This design was run with modified .lib files in place of the original ASAP7 PDK's. Gate delays, capacitances and power were changed (see the excerpt below), so these are not the results of the original ASAP7. The PDK's .lef, .gds and wire RC files are unchanged.

--- src/rtl/mealy_seq_detector_param.sv ---
// Runtime-programmable Mealy serial sequence detector.
//
// This block watches a 1-bit serial stream that is qualified by en. It raises
// detected combinationally in the same cycle that the final bit of the active
// pattern arrives. The pattern can be reloaded at run time. Overlapping and
// non-overlapping detection are selectable on every cycle. A saturating
// counter records the number of detections.
//
// Ports:
//   clk        clock; all state updates on the rising edge
//   rst        synchronous active-high reset
//   en         data-valid; data is sampled only when en=1
//   data       serial input bit
//   overlap_en 1 = overlapping detection, 0 = non-overlapping
//   pat_load   load pat_in as the new pattern on this edge
//   pat_in     new pattern value (MSB is the first bit received)
//   detected   Mealy match flag (combinational)
//   det_count  saturating detection count (registered)
//   pattern_q  currently active pattern
module mealy_seq_detector_param #(
  parameter int unsigned                PATTERN_LEN = 4,
  parameter logic [PATTERN_LEN-1:0]     PATTERN     = 4'b1010,
  parameter int unsigned                COUNT_W     = 8
) (
  input  logic                   clk,
  input  logic                   rst,
  input  logic                   en,
  input  logic                   data,
  input  logic                   overlap_en,
  input  logic                   pat_load,
  input  logic [PATTERN_LEN-1:0] pat_in,
  output logic                   detected,
  output logic [COUNT_W-1:0]     det_count,
  output logic [PATTERN_LEN-1:0] pattern_q
);

  localparam int unsigned HW     = PATTERN_LEN - 1;
  localparam int unsigned FILL_W = $clog2(PATTERN_LEN);
  localparam logic [FILL_W-1:0] FILL_MAX = FILL_W'(PATTERN_LEN - 1);

  logic [PATTERN_LEN-1:0] pat_q, pat_d;
  logic [HW-1:0]          hist, hist_d;
  logic [FILL_W-1:0]      fill, fill_d;
  logic [COUNT_W-1:0]     cnt, cnt_d;

  logic [PATTERN_LEN-1:0] window;
  logic                   full;
  logic                   match;

  always_comb begin
    // The candidate window is the accepted history with the current bit
    // appended. Slicing this window gives the shifted history without a
    // hist[HW-2:0] select, which would be an invalid range when PATTERN_LEN=2.
    window   = {hist, data};
    full     = (fill == FILL_MAX);
    match    = full && (window == pat_q);
    detected = !rst && en && !pat_load && match;

    pat_d  = pat_q;
    hist_d = hist;
    fill_d = fill;
    cnt_d  = cnt;

    if (pat_load) begin
      pat_d  = pat_in;
      hist_d = '0;
      fill_d = '0;
    end else if (en) begin
      if (detected && !overlap_en) begin
        hist_d = '0;
        fill_d = '0;
      end else begin
        hist_d = window[HW-1:0];
        if (!full) begin
          fill_d = fill + 1'b1;
        end
      end
      if (detected && (cnt != '1)) begin
        cnt_d = cnt + 1'b1;
      end
    end
  end

  always_ff @(posedge clk) begin
    if (rst) begin
      pat_q <= PATTERN;
      hist  <= '0;
      fill  <= '0;
      cnt   <= '0;
    end else begin
      pat_q <= pat_d;
      hist  <= hist_d;
      fill  <= fill_d;
      cnt   <= cnt_d;
    end
  end

  assign det_count = cnt;
  assign pattern_q = pat_q;

endmodule

--- config.mk ---
export PLATFORM = asap7
export DESIGN_NAME = mealy_seq_detector_param
export DESIGN_NICKNAME = d
export VERILOG_FILES = /design/src/rtl/mealy_seq_detector_param.sv
export SDC_FILE = /design/constraint.sdc
export NUM_CORES = 1
export LEC_CHECK = 0
export BUFFER_PORTS_ARGS = -buffer_cell BUFx2_ASAP7_75t_R
export CORE_AREA = 1 1 6.5 6.7
export CORNER = TC
export DETAILED_ROUTE_END_ITERATION = 8
export DIE_AREA = 0 0 7.5 7.7
export PLACE_DENSITY_LB_ADDON = 0.12
export SYNTH_ARGS = -nofsm -noshare
export SYNTH_HDL_FRONTEND = slang
export SYNTH_SLANG_ARGS = --single-unit
export TC_NLDM_LIB_FILES = /design/modified/asap7sc7p5t_AO_RVT_TT_nldm_211120.lib /design/modified/asap7sc7p5t_INVBUF_RVT_TT_nldm_220122.lib /design/modified/asap7sc7p5t_OA_RVT_TT_nldm_211120.lib /design/modified/asap7sc7p5t_SIMPLE_RVT_TT_nldm_211120.lib /design/modified/asap7sc7p5t_SEQ_RVT_TT_nldm_220123.lib
--- constraint.sdc ---
# times in ps, capacitances in fF
create_clock -name clk -period 245 [get_ports clk]
set_clock_uncertainty 20 [all_clocks]
set_input_delay 24.5 -clock clk [delete_from_list [all_inputs] [get_ports clk]]
set_output_delay 24.5 -clock clk [all_outputs]
set_load 2 [all_outputs]
--- asap7_excerpts/config.mk ---
# From asap7/config.mk (excerpt)
# The design's config.mk overrides what is set with ?=.
export DONT_USE_CELLS          = *x1p*_ASAP7* *xp*_ASAP7*
export DONT_USE_CELLS          += SDF* ICG*
export PLACE_DENSITY ?= 0.60
export MIN_ROUTING_LAYER       ?= M2
export MIN_CLK_ROUTING_LAYER   ?= M4
export MAX_ROUTING_LAYER       ?= M7
--- asap7_excerpts/tech.lef ---
# From asap7/lef/asap7_tech_1x_201209.lef (excerpt)
LAYER M1
  TYPE ROUTING ;
  DIRECTION VERTICAL ;
  PITCH 0.036 ;
  WIDTH 0.018 ;
END M1
LAYER M2
  TYPE ROUTING ;
  DIRECTION HORIZONTAL ;
  WIDTH 0.018 ;
  PITCH 0.045 0.036 ;
END M2
LAYER M3
  TYPE ROUTING ;
  DIRECTION VERTICAL ;
  PITCH 0.036 ;
  WIDTH 0.018 ;
END M3
LAYER M4
  TYPE ROUTING ;
  DIRECTION HORIZONTAL ;
  PITCH 0.048 ;
  WIDTH 0.024 ;
END M4
LAYER M5
  TYPE ROUTING ;
  DIRECTION VERTICAL ;
  PITCH 0.048 ;
  WIDTH 0.024 ;
END M5
LAYER M6
  TYPE ROUTING ;
  DIRECTION HORIZONTAL ;
  PITCH 0.064 ;
  WIDTH 0.032 ;
END M6
LAYER M7
  TYPE ROUTING ;
  DIRECTION VERTICAL ;
  PITCH 0.064 ;
  WIDTH 0.032 ;
  TYPE ROUTING ;
  DIRECTION VERTICAL ;
END M7
# From asap7/lef/asap7sc7p5t_28_R_1x_220121a.lef (excerpt)
SITE asap7sc7p5t
  CLASS CORE ;
  SIZE 0.054 BY 0.270 ;
END asap7sc7p5t
--- asap7_excerpts/setRC.tcl ---
# From asap7/setRC.tcl (excerpt)
# Resistance in kohm and capacitance in fF, per um of wire. Final timing uses extracted values instead.
set_layer_rc -layer M2 -resistance 4.62311E-02 -capacitance 1.84542E-01
set_layer_rc -layer M3 -resistance 3.63251E-02 -capacitance 1.53955E-01
set_layer_rc -layer M4 -resistance 2.03083E-02 -capacitance 1.89434E-01
set_layer_rc -layer M5 -resistance 1.93005E-02 -capacitance 1.71593E-01
set_layer_rc -layer M6 -resistance 1.18619E-02 -capacitance 1.76146E-01
set_layer_rc -layer M7 -resistance 1.25311E-02 -capacitance 1.47030E-01
set_wire_rc -signal -resistance 3.23151E-02 -capacitance 1.73323E-01
set_wire_rc -clock -resistance 5.13971E-02 -capacitance 1.44549E-01
--- asap7_excerpts/modified/cells.lib ---
/* Modified .lib (not the original ASAP7 values) */
/* An excerpt, not the whole library; the values are the modified ones that the flow read. Cells:
   for some kinds of gate, the type with the most total area after synthesis of the first run. Some
   cells of the worst setup path after synthesis of the first run are included. Some of that path's
   arcs have their delay table, with only the index points near the path's slews and loads. Where
   several tables fit an arc's edges, the slowest sets its delay; tables that set no delay on this
   path are left out. Further tables are examples, with their first few index points only. All files
   have the units and conditions of the first. Other cells, attributes and tables are omitted. */
/* /design/modified/asap7sc7p5t_AO_RVT_TT_nldm_211120.lib (modified) */
library (asap7sc7p5t_AO_RVT_TT_nldm_211120) {
  delay_model : table_lookup;
  capacitive_load_unit (1,ff);
  leakage_power_unit : "1pW";
  time_unit : "1ps";
  voltage_unit : "1V";
  nom_voltage : 0.7;
  lu_table_template (delay_template_7x7_x1) {
    variable_1 : input_net_transition;
    variable_2 : total_output_net_capacitance;
  }
  cell (AO21x1_ASAP7_75t_R) {
    area : 0.08748;
    leakage_power () {
      value : 151.666;
    }
    pin (Y) {
      direction : output;
      function : "(A1 * A2) + (B)";
      timing () {
        related_pin : "A1";
        timing_sense : positive_unate;
        timing_type : combinational;
        cell_rise (delay_template_7x7_x1) {
          index_1 ("5, 10");
          index_2 ("0.72, 1.44, 2.88");
          values ( \
            "12.9579, 15.5013, 20.1227", \
            "13.819, 16.361, 20.9783" \
          );
        }
      }
    }
    pin (A1) {
      direction : input;
      capacitance : 0.689471;
      rise_capacitance : 0.689471;
      fall_capacitance : 0.678874;
    }
    pin (A2) {
      direction : input;
      capacitance : 0.706825;
      rise_capacitance : 0.706825;
      fall_capacitance : 0.706316;
    }
    pin (B) {
      direction : input;
      capacitance : 0.707714;
      rise_capacitance : 0.699992;
      fall_capacitance : 0.707714;
    }
  }
}
/* /design/modified/asap7sc7p5t_INVBUF_RVT_TT_nldm_220122.lib (modified) */
library (asap7sc7p5t_INVBUF_RVT_TT_nldm_211120) {
  lu_table_template (delay_template_7x7_x1) {
    variable_1 : input_net_transition;
    variable_2 : total_output_net_capacitance;
  }
  power_lut_template (power_template_7x7_x1) {
    variable_1 : input_transition_time;
    variable_2 : total_output_net_capacitance;
  }
  cell (BUFx3_ASAP7_75t_R) {
    area : 0.08748;
    leakage_power () {
      value : 214.868;
    }
    pin (Y) {
      direction : output;
      function : "A";
      timing () {
        related_pin : "A";
        timing_sense : positive_unate;
        timing_type : combinational;
        cell_rise (delay_template_7x7_x1) {
          index_1 ("5, 10, 20");
          index_2 ("1.44, 2.88, 5.76");
          values ( \
            "14.5691, 16.8558, 20.8661", \
            "16.2526, 18.5279, 22.5357", \
            "19.3793, 21.6321, 25.6129" \
          );
        }
      }
    }
    pin (A) {
      direction : input;
      capacitance : 0.635886;
      rise_capacitance : 0.635886;
      fall_capacitance : 0.635862;
    }
  }
  cell (INVx1_ASAP7_75t_R) {
    area : 0.04374;
    leakage_power () {
      value : 75.715;
    }
    pin (Y) {
      direction : output;
      function : "!A";
      timing () {
        related_pin : "A";
        timing_sense : negative_unate;
        timing_type : combinational;
        cell_rise (delay_template_7x7_x1) {
          index_1 ("5, 10");
          index_2 ("0.72, 1.44");
          values ( \
            "5.11129, 7.28253", \
            "6.43753, 8.59577" \
          );
        }
      }
      internal_power () {
        related_pin : "A";
        rise_power (power_template_7x7_x1) {
          index_1 ("5, 10");
          index_2 ("0.72, 1.44");
          values ( \
            "0.158049, 0.162184", \
            "0.151108, 0.155009" \
          );
        }
      }
    }
    pin (A) {
      direction : input;
      capacitance : 0.712917;
      rise_capacitance : 0.712917;
      fall_capacitance : 0.712594;
    }
  }
}
/* /design/modified/asap7sc7p5t_OA_RVT_TT_nldm_211120.lib (modified) */
library (asap7sc7p5t_OA_RVT_TT_nldm_211120) {
  lu_table_template (delay_template_7x7_x1) {
    variable_1 : input_net_transition;
    variable_2 : total_output_net_capacitance;
  }
  cell (OA211x2_ASAP7_75t_R) {
    area : 0.11664;
    leakage_power () {
      value : 229.747;
    }
    pin (Y) {
      direction : output;
      function : "(A1 * B * C) + (A2 * B * C)";
      timing () {
        related_pin : "A2";
        timing_sense : positive_unate;
        timing_type : combinational;
        cell_rise (delay_template_7x7_x1) {
          index_1 ("10, 20, 40");
          index_2 ("1.44, 2.88");
          values ( \
            "28.0213, 32.3247", \
            "31.1902, 35.5259", \
            "37.0325, 41.31" \
          );
        }
      }
    }
    pin (A1) {
      direction : input;
      capacitance : 0.47833;
      rise_capacitance : 0.473461;
      fall_capacitance : 0.47833;
    }
    pin (A2) {
      direction : input;
      capacitance : 0.50657;
      rise_capacitance : 0.506318;
      fall_capacitance : 0.50657;
    }
    pin (B) {
      direction : input;
      capacitance : 0.385936;
      rise_capacitance : 0.385936;
      fall_capacitance : 0.379798;
    }
    pin (C) {
      direction : input;
      capacitance : 0.396365;
      rise_capacitance : 0.396365;
      fall_capacitance : 0.387939;
    }
  }
}
/* /design/modified/asap7sc7p5t_SIMPLE_RVT_TT_nldm_211120.lib (modified) */
library (asap7sc7p5t_SIMPLE_RVT_TT_nldm_211120) {
  lu_table_template (delay_template_7x7_x1) {
    variable_1 : input_net_transition;
    variable_2 : total_output_net_capacitance;
  }
  power_lut_template (power_template_7x7_x1) {
    variable_1 : input_transition_time;
    variable_2 : total_output_net_capacitance;
  }
  cell (AND4x2_ASAP7_75t_R) {
    area : 0.11664;
    pin (Y) {
      direction : output;
      function : "(A * B * C * D)";
      timing () {
        related_pin : "C";
        timing_sense : positive_unate;
        timing_type : combinational;
        cell_rise (delay_template_7x7_x1) {
          index_1 ("10, 20, 40, 80");
          index_2 ("1.44, 2.88, 5.76, 11.52");
          values ( \
            "35.3646, 39.9505, 47.3972, 60.0423", \
            "37.1396, 41.7357, 49.1999, 61.8329", \
            "40.5517, 45.1389, 52.5436, 65.2003", \
            "46.198, 50.9206, 58.5637, 71.3677" \
          );
        }
      }
    }
    pin (A) {
      direction : input;
      capacitance : 0.689158;
      rise_capacitance : 0.688035;
      fall_capacitance : 0.689158;
    }
    pin (B) {
      direction : input;
      capacitance : 0.63934;
      rise_capacitance : 0.63934;
      fall_capacitance : 0.626658;
    }
    pin (C) {
      direction : input;
      capacitance : 0.636472;
      rise_capacitance : 0.636472;
      fall_capacitance : 0.622263;
    }
    pin (D) {
      direction : input;
      capacitance : 0.656347;
      rise_capacitance : 0.656347;
      fall_capacitance : 0.641628;
    }
  }
  cell (AND5x1_ASAP7_75t_R) {
    area : 0.11664;
    leakage_power () {
      value : 75.6784;
    }
    pin (Y) {
      direction : output;
      function : "(A * B * C * D * E)";
      timing () {
        related_pin : "C";
        timing_sense : positive_unate;
        timing_type : combinational;
        cell_rise (delay_template_7x7_x1) {
          index_1 ("10, 20, 40");
          index_2 ("5.76, 11.52");
          values ( \
            "58.3455, 81.1792", \
            "60.2285, 83.058", \
            "63.7258, 86.5768" \
          );
        }
      }
    }
    pin (A) {
      direction : input;
      capacitance : 0.597927;
      rise_capacitance : 0.59571;
      fall_capacitance : 0.597927;
    }
    pin (B) {
      direction : input;
      capacitance : 0.542488;
      rise_capacitance : 0.542488;
      fall_capacitance : 0.530097;
    }
    pin (C) {
      direction : input;
      capacitance : 0.541411;
      rise_capacitance : 0.541411;
      fall_capacitance : 0.527668;
    }
    pin (D) {
      direction : input;
      capacitance : 0.543081;
      rise_capacitance : 0.543081;
      fall_capacitance : 0.52811;
    }
    pin (E) {
      direction : input;
      capacitance : 0.585828;
      rise_capacitance : 0.585828;
      fall_capacitance : 0.569693;
    }
  }
  cell (NAND2x1_ASAP7_75t_R) {
    area : 0.08748;
    leakage_power () {
      value : 72.9884;
    }
    pin (Y) {
      direction : output;
      function : "(!A) + (!B)";
      timing () {
        related_pin : "A";
        timing_sense : negative_unate;
        timing_type : combinational;
        cell_rise (delay_template_7x7_x1) {
          index_1 ("5, 10, 20");
          index_2 ("0.72, 1.44");
          values ( \
            "11.9337, 15.3425", \
            "13.9064, 17.4271", \
            "18.1133, 21.5677" \
          );
        }
      }
    }
    pin (A) {
      direction : input;
      capacitance : 1.41596;
      rise_capacitance : 1.41596;
      fall_capacitance : 1.36418;
    }
    pin (B) {
      direction : input;
      capacitance : 1.41617;
      rise_capacitance : 1.41405;
      fall_capacitance : 1.41617;
    }
  }
  cell (NOR2x1_ASAP7_75t_R) {
    area : 0.08748;
    leakage_power () {
      value : 69.7534;
    }
    pin (Y) {
      direction : output;
      function : "(!A * !B)";
      timing () {
        related_pin : "A";
        timing_sense : negative_unate;
        timing_type : combinational;
        cell_rise (delay_template_7x7_x1) {
          index_1 ("5, 10");
          index_2 ("0.72, 1.44, 2.88");
          values ( \
            "9.21118, 11.9957, 17.4812", \
            "10.7035, 13.51, 19.024" \
          );
        }
      }
    }
    pin (A) {
      direction : input;
      capacitance : 1.13154;
      rise_capacitance : 1.08903;
      fall_capacitance : 1.13154;
    }
    pin (B) {
      direction : input;
      capacitance : 1.14941;
      rise_capacitance : 1.14941;
      fall_capacitance : 1.14662;
    }
  }
  cell (OR4x1_ASAP7_75t_R) {
    area : 0.10206;
    leakage_power () {
      value : 123.469;
    }
    pin (Y) {
      direction : output;
      function : "(A) + (B) + (C) + (D)";
      timing () {
        related_pin : "A";
        timing_sense : positive_unate;
        timing_type : combinational;
        cell_rise (delay_template_7x7_x1) {
          index_1 ("5, 10, 20");
          index_2 ("0.72, 1.44");
          values ( \
            "10.1224, 12.4216", \
            "11.3935, 13.682", \
            "13.5797, 15.8695" \
          );
        }
      }
      internal_power () {
        related_pin : "D";
        rise_power (power_template_7x7_x1) {
          index_1 ("5, 10, 20");
          index_2 ("0.72, 1.44");
          values ( \
            "0.0990811, 0.103158", \
            "0.095914, 0.0997959", \
            "0.0918243, 0.0946461" \
          );
        }
      }
    }
    pin (A) {
      direction : input;
      capacitance : 0.602137;
      rise_capacitance : 0.602137;
      fall_capacitance : 0.598423;
    }
    pin (B) {
      direction : input;
      capacitance : 0.557374;
      rise_capacitance : 0.546485;
      fall_capacitance : 0.557374;
    }
    pin (C) {
      direction : input;
      capacitance : 0.553255;
      rise_capacitance : 0.542399;
      fall_capacitance : 0.553255;
    }
    pin (D) {
      direction : input;
      capacitance : 0.572904;
      rise_capacitance : 0.56034;
      fall_capacitance : 0.572904;
    }
  }
  cell (XNOR2x1_ASAP7_75t_R) {
    area : 0.17496;
    leakage_power () {
      value : 223.054;
    }
    pin (Y) {
      direction : output;
      function : "(A * B) + (!A * !B)";
      timing () {
        related_pin : "A";
        timing_sense : positive_unate;
        timing_type : combinational;
        when : "B";
        cell_rise (delay_template_7x7_x1) {
          index_1 ("20, 40, 80, 160");
          index_2 ("0.72, 1.44");
          values ( \
            "27.3473, 29.7183", \
            "33.3246, 35.8791", \
            "41.696, 44.204", \
            "52.8636, 55.5903" \
          );
        }
      }
    }
    pin (A) {
      direction : input;
      capacitance : 1.76269;
      rise_capacitance : 1.72418;
      fall_capacitance : 1.76269;
    }
    pin (B) {
      direction : input;
      capacitance : 1.75897;
      rise_capacitance : 1.74631;
      fall_capacitance : 1.75897;
    }
  }
}
/* /design/modified/asap7sc7p5t_SEQ_RVT_TT_nldm_220123.lib (modified) */
library (asap7sc7p5t_SEQ_RVT_TT_nldm_220123) {
  lu_table_template (delay_template_7x7) {
    variable_1 : input_net_transition;
    variable_2 : total_output_net_capacitance;
  }
  power_lut_template (passive_power_template_7x1) {
    variable_1 : input_transition_time;
  }
  cell (DFFHQNx1_ASAP7_75t_R) {
    area : 0.2916;
    leakage_power () {
      value : 195.276;
    }
    pin (QN) {
      direction : output;
      function : "IQN";
      timing () {
        related_pin : "CLK";
        timing_sense : non_unate;
        timing_type : rising_edge;
        cell_rise (delay_template_7x7) {
          index_1 ("5, 10, 20");
          index_2 ("2.88, 5.76");
          values ( \
            "74.0217, 90.5231", \
            "76.1705, 92.6697", \
            "80.2114, 96.7119" \
          );
        }
      }
    }
    pin (CLK) {
      direction : input;
      capacitance : 0.50322;
      rise_capacitance : 0.502935;
      fall_capacitance : 0.50322;
      internal_power () {
        when : "(!D * !QN)";
        fall_power (passive_power_template_7x1) {
          index_1 ("5, 10");
          values ( \
            "0.401686, 0.399284" \
          );
        }
      }
    }
    pin (D) {
      direction : input;
      capacitance : 0.592351;
      rise_capacitance : 0.592351;
      fall_capacitance : 0.589048;
    }
    ff (IQN,IQNN) {
      clocked_on : "CLK";
      next_state : "!D";
    }
  }
}
The following results are with the modified .lib, not the original.
### Cells and area after synthesis of the first run, for the excerpt's cell types

Instances and area:

| cell type | number | total area (um2) |
|---|---|---|
| DFFHQNx1 | 17 | 4.957 |
| INVx1 | 23 | 1.006 |
| OR4x1 | 9 | 0.919 |
| AO21x1 | 8 | 0.700 |
| AND5x1 | 5 | 0.583 |
| NOR2x1 | 6 | 0.525 |
| XNOR2x1 | 3 | 0.525 |
| OA211x2 | 4 | 0.467 |
| NAND2x1 | 4 | 0.350 |
| AND4x2 | 2 | 0.233 |
| BUFx3 | 2 | 0.175 |
| types not in the excerpt (13) | 30 | 3.528 |
| all cells | 113 | 13.968 |

### Worst setup path after synthesis of the first run, arc by arc

Ideal clock, no wire load.

| start of the path | value |
|---|---|
| kind | register -> register |
| clock arrival at the launching flip-flop | 0.0 ps |

Arcs:

| cell type | pins | edges | input transition (ps) | load capacitance (fF) | arc delay (ps) |
|---|---|---|---|---|---|
| DFFHQNx1 | CLK -> QN | rise -> rise | 0.0 | 4.82 | 83.0 |
| XNOR2x1 | A -> Y | rise -> rise | 65.8 | 0.64 | 38.4 |
| AND4x2 | C -> Y | rise -> rise | 28.9 | 4.74 | 48.0 |
| AND5x1 | C -> Y | rise -> rise | 30.6 | 0.51 | 41.2 |
| OA211x2 | A2 -> Y | rise -> rise | 14.6 | 0.59 | 26.9 |

| at the end point | value |
|---|---|
| arrival time | 237.7 ps |
| required time | 199.9 ps |
| slack | -37.8 ps |

The following results are with the modified .lib, not the original.
==> metrics.csv, run 1 <==
stage;metric;value;unit
die;Die ar.;57.8;sq um
synth;syn_nets;123;
synth;Synth Instances;113;
die;height of the die;7.70;um
power;Leak;22.0;nW
synth;Synth warnings;1;
cells_and_area;register area;4.96;sq um
synth;Post-Synthesis Cell Area;14.0;sq um
power;Power Internal;96.8;uW
synth;register bit total from synthesis;17;
drt;Residual DRC;0;
grt;number of global-route vias before repair;1234;
placed_design;hpwl dp;234;um
sta;max-slew violations;0;
run_status;status;complete, but fails checks;
drt;WL final;300;um
job;Max Cap Viol;0;
clock_network;CTS root buf;BUFx2;
die;Starting Density;0.474;
critical_path;CP startpoint kind;register;
clock_network;cts bufs inserted;3;
drt;1st-iter DRT viols;6;
sta;worst slew pin tran;61.2;ps
sta;Achievable Freq;3350;MHz
grt;first-pass GRT wire length;515;um
sta;period utilization;1.22;
cells_and_area;Layout Nets;187;
die;overall die width;7.50;um
synth;cell taking the most area after synthesis;DFFHQNx1;
critical_path;Setup CP Type;reg2out;
placed_design;routability cong.;0.483;
critical_path;CP arrival;254;ps
grt;largest net degree at the start of global routing;10;
critical_path;Crit. End Element;output port;
synth;post-synth top area share;0.355;
sta;Period minus WS final;298;ps
synth;top cells by area, synth;DFFHQNx1, INVx1, OR4x1;
sta;final worst setup slack;-53.3;ps
placed_design;dpl cells;196;
critical_path;critical-path cell list;XNOR2x1, AND4x2, BUFx6f, AND2x4, BUFx6f;
cells_and_area;P&R area growth vs syn;46.1;%
worst_hold_path;Hold Path Class;in2reg;
power;VDD IR max;4.14;mV
cells_and_area;commonest non-fill, non-tap cell in the layout;BUFx2;
power;Net Switching;41.6;uW
clock_network;Max clock buf depth;2;
placed_design;IO buf count;22;
critical_path;CP max stage cell;DFFHQNx1;
drt;drt via density;5.69;
power;sequential share of power;0.433;
drt;Via Count;1228;
cells_and_area;Multi-input gate area;7.89;sq um
clock_network;Worst-Skew Late Latency;43;ps
power;Logic pwr share;0.226;
sta;RSZ-0062 raised after global routing;true;
synth;sequential element share of the synthesized area;0.355;
critical_path;most used cell, CP;BUFx6f;
sta;final setup fails;14;
power;clock power share;0.340;
cells_and_area;FILL cells;181;
critical_path;CP max FO;3;
synth;syn avg cell area;0.124;sq um
cells_and_area;fraction of layout cells with a size suffix above 1;0.477;
clock_network;# clock sinks;17;
sta;relative max-transition margin;0.809;
die;Placeable Area;29.5;sq um
sta;Final Hold Vio Count;0;
critical_path;highest cell delay on the worst timing path;81;ps
cells_and_area;most frequent cells in the layout;BUFx2, BUFx3, INVx1;
sta;TNS Setup;-366;ps
power;PwrDens;6780;mW/mm^2
synth;count of different cell masters after synthesis;24;
cells_and_area;Post-Route Utilization;0.693;
drt;drt wl/cell;1.39;um
grt;gr ovfl total;0;
die;# rows;20;
power;Switching Share;0.300;
drt;ANT nets after route;0;
critical_path;Required @ worst endpoint;201;ps
grt;global-route usage over all layers;0.0678;
drt;drt pass-1 iters;2;
clock_network;TritonCTS clock tree;built;
cells_and_area;n_diodes;0;
clock_network;Reg clk slew, reported paths;29;ps
run_status;violations in the final reports;setup timing;
cells_and_area;fin cells;216;
clock_network;Max H-tree Level;1;
die;Ports;23;
-- state kept, by name (all words and copies together) (netlist names) --
signal and flops:
fill 2, hist 3, pattern_q 4, det_count 8
-- routing by layer --
metal / track usage / share of wire / up-vias / wire length [um]
M5: 0.0230 / 0.037 / 0 / 11
M4: 0.0219 / 0.067 / 14 / 20
M3: 0.149 / 0.54 / 54 / 161
M7: 0 / 0 / - / 0
M6: 0 / 0 / 0 / 0
M1: - / - / 518 / -
M2: 0.135 / 0.36 / 642 / 107
-- final timing paths --
path	startpoint	end	slack, ps	cells after the start
hold / removal	pat_in[2]	pattern_q[2]	2	3
setup / recovery	pattern_q[2]	detected	-53	5
hold reg to reg	det_count[7]	det_count[7]	47	1
setup reg to reg	pattern_q[2]	det_count[4]	-44	6
-- critical path: cells and delay by family, from the launching register on --
kind / cells / cell delay (ps)
DFF: 1 / 81
buffers and inverters: 2 / 34
xor gates and xnor gates: 1 / 34
and+or+nand+nor: 2 / 60
-- metrics by stage --
step	hold WS [ps]	power (mW)	worst slack, ps	area (sq um)
finish	2.18	0.138	-53.3	20.4
global route	0.399	0.143	-60.0	20.4
CTS	1.32	0.138	-53.3	20.0
detailed placement	37.8	0.0884	-28.7	18.6
global placement	37.6	0.0882	-26.6	18.6
floorplan	17.8	0.0780	-33.2	14.0
-- synthesized netlist by cell type (all sizes together) --
cell type,count
NAND2,4
BUF,2
AOI221,1
OR4,9
NOR2,7
AND5,5
OR3,2
OR5,3
DFFHQN,17
AND2,4
AO31,1
OA211,4
AND4,2
OR2,3
AND3,6
XOR2,4
AO21,8
AO32,3
AOI21,1
XNOR2,4
INV,23
-- final cells by class --
type,count,area share
clock buffer,4,0.0143
sequential,17,0.243
tap,40,0.0571
timing repair buffer,61,0.250
inverter,23,0.0493
multi-input combinational,71,0.386
-- logic make-up (layout without fill, tap and decap cells) --
kind of cell	Yosys count	count (layout)	share of synthesized area
AND/OR/NAND/NOR	45	45	0.316
buffers and inverters	25	88	0.0846
AO/OA/AOI/OAI	18	18	0.148
flip-flops	17	17	0.355
XOR/XNOR	8	8	0.0960
-- power by group through the flow --
stage / registers, mW / clock network, mW / logic, mW
floorplan: 0.0638 / 0 / 0.0142
global placement: 0.0626 / 0 / 0.0256
detailed placement: 0.0626 / 0 / 0.0258
CTS: 0.0600 / 0.0479 / 0.0302
global route: 0.0601 / 0.0502 / 0.0327
finish: 0.0600 / 0.0471 / 0.0313
-- repair_timing --
action / in CTS / in global routing
hold endpoints to repair: 9 / 1
endpoints found under the setup margin: 14 / 15
gates resized for setup: 5 / 3
setup buffers: 2 / 2
hold buffers: 11 / 1
pin swaps: 6 / 1
Power figures use the tool's default switching activity.
==> run 2, diff against run 1 <==
- ABC_AREA: not set -> 1
- CORE_AREA: 1 1 6.5 6.7 -> 1 1 9.4 5.5
- DIE_AREA: 0 0 7.5 7.7 -> 0 0 10.4 6.5
- GPL_TIMING_DRIVEN: not set -> 0
The following results are with the modified .lib, not the original.
==> metrics.csv, run 2 <==
stage;metric;value;unit
run_status;status;complete, but fails checks;
run_status;violations in the final reports;setup timing;
placed_design;hpwl dp;254;um
synth;Post-Synthesis Cell Area;17.2;sq um
synth;post-synth top area share;0.288;
drt;WL final;371;um
sta;final worst setup slack;-33.4;ps
critical_path;r2r worst-path depth;8;
sta;period utilization;1.14;
synth;syn_nets;147;
cells_and_area;fraction of layout cells with a size suffix above 1;0.562;
cells_and_area;max reg flops;8;
drt;drt pass-1 iters;2;
placed_design;routability cong.;0.536;
synth;cell taking the most area after synthesis;DFFHQNx1;
drt;drt via density;6.00;
cells_and_area;fin cells;233;
placed_design;IO buf count;22;
critical_path;most used cell, CP;OR2x2;
synth;count of different cell masters after synthesis;27;
power;Leak;26.4;nW
clock_network;CTS root buf;BUFx2;
drt;Residual DRC;0;
cells_and_area;commonest non-fill, non-tap cell in the layout;BUFx2;
cells_and_area;most frequent cells in the layout;BUFx2, INVx1, AOI21x1;
critical_path;Required @ worst endpoint;201;ps
synth;ys flop type;DFFHQNx1;
clock_network;TritonCTS clock tree;built;
synth;Synth warnings;1;
die;# rows;16;
clock_network;# clock sinks;17;
cells_and_area;FILL cells;205;
cells_and_area;Layout Nets;212;
clock_network;Worst-Skew Late Latency;43;ps
critical_path;worst r2r src;pattern_q[0];
power;Net Switching;46.9;uW
power;clock power share;0.319;
sta;final setup fails;12;
grt;largest net degree at the start of global routing;11;
synth;syn avg cell area;0.125;sq um
cells_and_area;register area;4.97;sq um
critical_path;critical-path cell list;NOR2x1, OR2x2, OR2x2, OR3x2, INVx2, BUFx6f;
critical_path;number of cells on the critical path;6;
synth;top-count cell post-synth;INVx1;
clock_network;cts bufs inserted;3;
critical_path;Crit. End Element;output port;
clock_network;Reg clk slew, reported paths;30;ps
die;Placeable Area;36.2;sq um
critical_path;CP startpoint kind;register;
critical_path;CP max stage cell;DFFHQNx1;
critical_path;CP arrival;234;ps
grt;first-pass GRT wire length;590;um
drt;ANT nets after route;0;
sta;max-slew violations;0;
drt;Via Count;1398;
critical_path;Setup CP Type;reg2out;
sta;Final Hold Vio Count;0;
power;PwrDens;6410;mW/mm^2
synth;Synth Instances;137;
synth;Synth top cells by count;INVx1, AOI21x1, DFFHQNx1;
synth;sequential element share of the synthesized area;0.288;
power;Switching Share;0.314;
drt;1st-iter DRT viols;9;
drt;wl on M2;171;um
drt;M3 WL;155;um
critical_path;CP endpoint;detected;
placed_design;dpl cells;191;
clock_network;Max H-tree Level;1;
sta;RSZ-0062 raised after global routing;true;
die;overall die width;10.4;um
synth;register bit total from synthesis;17;
drt;routed wl M4;36;um
placed_design;Cell Area, Placed;19.7;sq um
die;height of the die;6.50;um
power;Logic pwr share;0.276;
critical_path;worst reg2reg endpoint;det_count[1];
grt;global-route usage over all layers;0.0701;
critical_path;Crit. Startpoint;pattern_q[0];
critical_path;Largest delay share family, worst path;flip-flops;
clock_network;Max clock buf depth;2;
worst_hold_path;Hold Path Class;in2reg;
sta;worst slew pin tran;69.1;ps
sta;relative max-transition margin;0.784;
critical_path;CP bufs+invs;2;
job;Max Cap Viol;0;
die;Ports;23;
cells_and_area;final instance area;23.3;sq um
die;Die ar.;67.6;sq um
power;sequential share of power;0.405;
power;VDD IR max;2.40;mV
power;Power Internal;103;uW
drt;drt wl/cell;1.59;um
grt;number of global-route vias before repair;1290;
critical_path;R2R setup slack;-29;ps
critical_path;highest cell delay on the worst timing path;86;ps
cells_and_area;P&R area growth vs syn;35.6;%
synth;top cells by area, synth;DFFHQNx1, AOI21x1, AO211x2;
sta;Period minus WS final;278;ps
grt;gr ovfl total;0;
synth;Post-synth ARST share;0;
cells_and_area;n_diodes;0;
cells_and_area;Multi-input gate area;9.93;sq um
die;Starting Density;0.475;
critical_path;CP max FO;3;
sta;Achievable Freq;3590;MHz
[run 2: routing by layer]
layer / GRT usage / up-vias / part of all wire
M4: 0.0302 / 14 / 0.097
M3: 0.126 / 85 / 0.42
M2: 0.173 / 727 / 0.46
M6: 0 / 0 / 0
M7: 0 / - / 0
M5: 0.0137 / 0 / 0.022
M1: - / 572 / -
[run 2: cell families after synthesis]
kind of cell	synth area share
buffers and inverters	0.136
xor gates and xnor gates	0.0653
DFF	0.288
and+or+nand+nor	0.185
AOI/OAI and AO/OA	0.326
[run 2: layout make-up]
type,count,share of cell area
well taps,32,0.0400
plain buffers,4,0.0213
multi-input cells,86,0.426
clock buffers,4,0.0125
repair buffers,61,0.210
inverters,29,0.0775
flip-flops and latches,17,0.213
[run 2: power groups by stage]
stage	Sequential [mW]	Clock [mW]	Combinational (mW)
after floorplan	0.0638	0	0.0185
after global placement	0.0640	0	0.0263
after detailed placement	0.0640	0	0.0265
after CTS	0.0604	0.0489	0.0398
after global routing	0.0606	0.0518	0.0426
final	0.0605	0.0476	0.0413
[run 2: worst min-delay path by stage]
stage / start / end / slack (ps) / cells after the start
6_report: rst / det_count[2] / 5 / 4
4_1_cts: rst / det_count[5] / 2 / 4
3_3_place_gp: en / hist[0] / 24 / 2
2_1_floorplan: en / hist[0] / -3 / 1
3_5_place_dp: en / hist[0] / 24 / 2
5_1_grt: rst / det_count[5] / 2 / 4
[run 2: through the flow]
step                power [mW]  TNS (ps)  utilization  setup slack [ps]  hold slack [ps]
CTS                      0.149      -201        0.636             -32.3             2.42
floorplan               0.0823      -184            -             -23.9            -2.90
global placement        0.0904      -328        0.546             -34.2             23.7
global route             0.155      -294        0.645             -41.4             2.46
finish                   0.149      -230        0.645             -33.4             4.90
detailed placement      0.0906      -347        0.546             -35.2             23.9
[run 2: repair_timing]
action / 4_1_cts / 5_1_grt
gates resized for setup: 8 / 4
pin swaps: 11 / 6
hold buffers: 23 / 0
setup buffers: 14 / 2
setup endpoints to repair: 13 / 15
hold endpoints to repair: 15 / 0
[run 2: tightest hold or removal path, cell delays in order]
cell and delay [ps]:
BUFx2 12, BUFx2 17, BUFx5 27, AOI21x1 8
==> run 3, diff against run 2 <==
- ABC_AREA: 1 -> 0
- CORE_AREA: 1 1 9.4 5.5 -> 1 1 6.5 6.7
- DIE_AREA: 0 0 10.4 6.5 -> 0 0 7.5 7.7
The following results are with the modified .lib, not the original.
==> metrics.csv, run 3 (synthesis results as in run 1) <==
stage;metric;value;unit
run_status;status;complete, but fails checks;
run_status;violations in the final reports;setup timing;
sta;period utilization;1.18;
grt;largest net degree at the start of global routing;11;
placed_design;routability cong.;0.485;
critical_path;Crit. End Element;output port;
clock_network;Max H-tree Level;1;
critical_path;Setup CP Type;reg2out;
clock_network;TritonCTS clock tree;built;
cells_and_area;most frequent cells in the layout;BUFx2, INVx1, BUFx3;
job;Max Cap Viol;0;
grt;global-route usage over all layers;0.0634;
cells_and_area;final instance area;19.6;sq um
die;Die ar.;57.8;sq um
drt;1st-iter DRT viols;4;
sta;final setup fails;14;
critical_path;CP max FO;4;
grt;number of global-route vias before repair;1171;
clock_network;Worst-Skew Late Latency;43;ps
clock_network;CTS root buf;BUFx2;
sta;max-slew violations;0;
critical_path;highest cell delay on the worst timing path;89;ps
drt;ANT nets after route;0;
critical_path;Required @ worst endpoint;201;ps
die;# rows;20;
clock_network;Max clock buf depth;2;
cells_and_area;commonest non-fill, non-tap cell in the layout;BUFx2;
die;Starting Density;0.474;
placed_design;hpwl dp;201;um
power;Leak;19.4;nW
worst_hold_path;Hold Path Class;in2reg;
sta;worst slew pin tran;72.6;ps
drt;Via Count;1210;
critical_path;CP arrival;246;ps
cells_and_area;n_diodes;0;
drt;routed wl M4;16;um
sta;relative max-transition margin;0.773;
placed_design;worst slack, placed;-45.7;ps
drt;drt pass-1 iters;2;
drt;M3 WL;154;um
drt;Residual DRC;0;
cells_and_area;Layout Nets;179;
cells_and_area;max reg flops;8;
power;Tot Pwr;142;uW
power;PwrDens;7260;mW/mm^2
cells_and_area;P&R area growth vs syn;40.5;%
die;overall die width;7.50;um
placed_design;IO buf count;21;
cells_and_area;fraction of layout cells with a size suffix above 1;0.482;
placed_design;Cell Area, Placed;16.7;sq um
die;Ports;23;
clock_network;cts bufs inserted;3;
drt;WL final;299;um
die;height of the die;7.70;um
die;Placeable Area;29.5;sq um
grt;first-pass GRT wire length;478;um
drt;drt wl/cell;1.44;um
drt;wl on M2;114;um
critical_path;CP startpoint kind;register;
sta;Final Hold Vio Count;0;
sta;Achievable Freq;3450;MHz
clock_network;# clock sinks;17;
sta;final worst setup slack;-45.2;ps
critical_path;critical-path cell list;XNOR2x1, AND4x2, AND2x2, BUFx3;
grt;gr ovfl total;0;
power;VDD IR max;4.16;mV
critical_path;CP max stage cell;DFFHQNx2;
clock_network;Reg clk slew, reported paths;30;ps
sta;RSZ-0062 raised after global routing;true;
drt;drt via density;5.82;
sta;Period minus WS final;290;ps
==> run 3: timing repair <==
item | CTS | global route
pin swaps | 5 | 2
hold endpoints to repair | 11 | 2
gates resized for setup | 5 | 7
setup endpoints to repair | 14 | 16
hold buffers | 15 | 2
setup buffers | 10 | 3
==> run 3: per-layer routing <==
layer  global-route usage  vias up  share of wire
M4                 0.0184       17          0.054
M7                      0        -              0
M1                      -      501              -
M2                  0.117      638           0.38
M3                  0.143       54           0.52
M6                      0        0              0
M5                 0.0281        0          0.047
==> run 3: critical path, delay by kind of cell, from the launching register on <==
kind | cells | cell delay (ps)
buffers and inverters | 1 | 18
xor gates and xnor gates | 1 | 33
DFF | 1 | 89
and+or+nand+nor | 2 | 62
==> run 3: final cells by class <==
type                            instances  area [sq um]
Timing Repair Buffer                   51          4.13
Tap cell                               40          1.17
Clock buffer                            4         0.292
Sequential cell                        17          5.00
Multi-Input combinational cell         71          7.83
Inverter                               23          1.04
Fill cell                             171          9.83
Buffer                                  2         0.175
==> run 3: metrics by stage <==
| stage | std cells | setup TNS, ps | hold WS (ps) | util |
|---|---|---|---|---|
| 6_report | 208 | -389 | 5.06 | 0.666 |
| 4_1_cts | 203 | -376 | 0.0545 | 0.647 |
| 5_1_grt | 208 | -456 | 4.35 | 0.666 |
| 3_3_place_gp | 174 | -312 | 37.5 | 0.566 |
| 2_1_floorplan | 113 | -162 | 17.8 | - |
| 3_5_place_dp | 174 | -343 | 37.8 | 0.566 |
==> run 3: power by group <==
group	switching, mW	internal, mW	leakage (nW)	total, mW
clock	0.0273	0.0206	0.286	0.0478
combinational	0.0137	0.0201	15.8	0.0338
sequential	0.00220	0.0585	3.32	0.0607
total	0.0431	0.0992	19.4	0.142
==> run 3: path summary, 6_finish.rpt <==
| path | endpoint | startpoint | cells after the start | slack [ps] |
|---|---|---|---|---|
| setup / recovery | detected | pattern_q[1] | 4 | -45 |
| hold / removal | det_count[7] | rst | 4 | 5 |
| setup reg to reg | det_count[4] | pattern_q[1] | 5 | -39 |
| hold reg to reg | det_count[7] | det_count[7] | 1 | 46 |
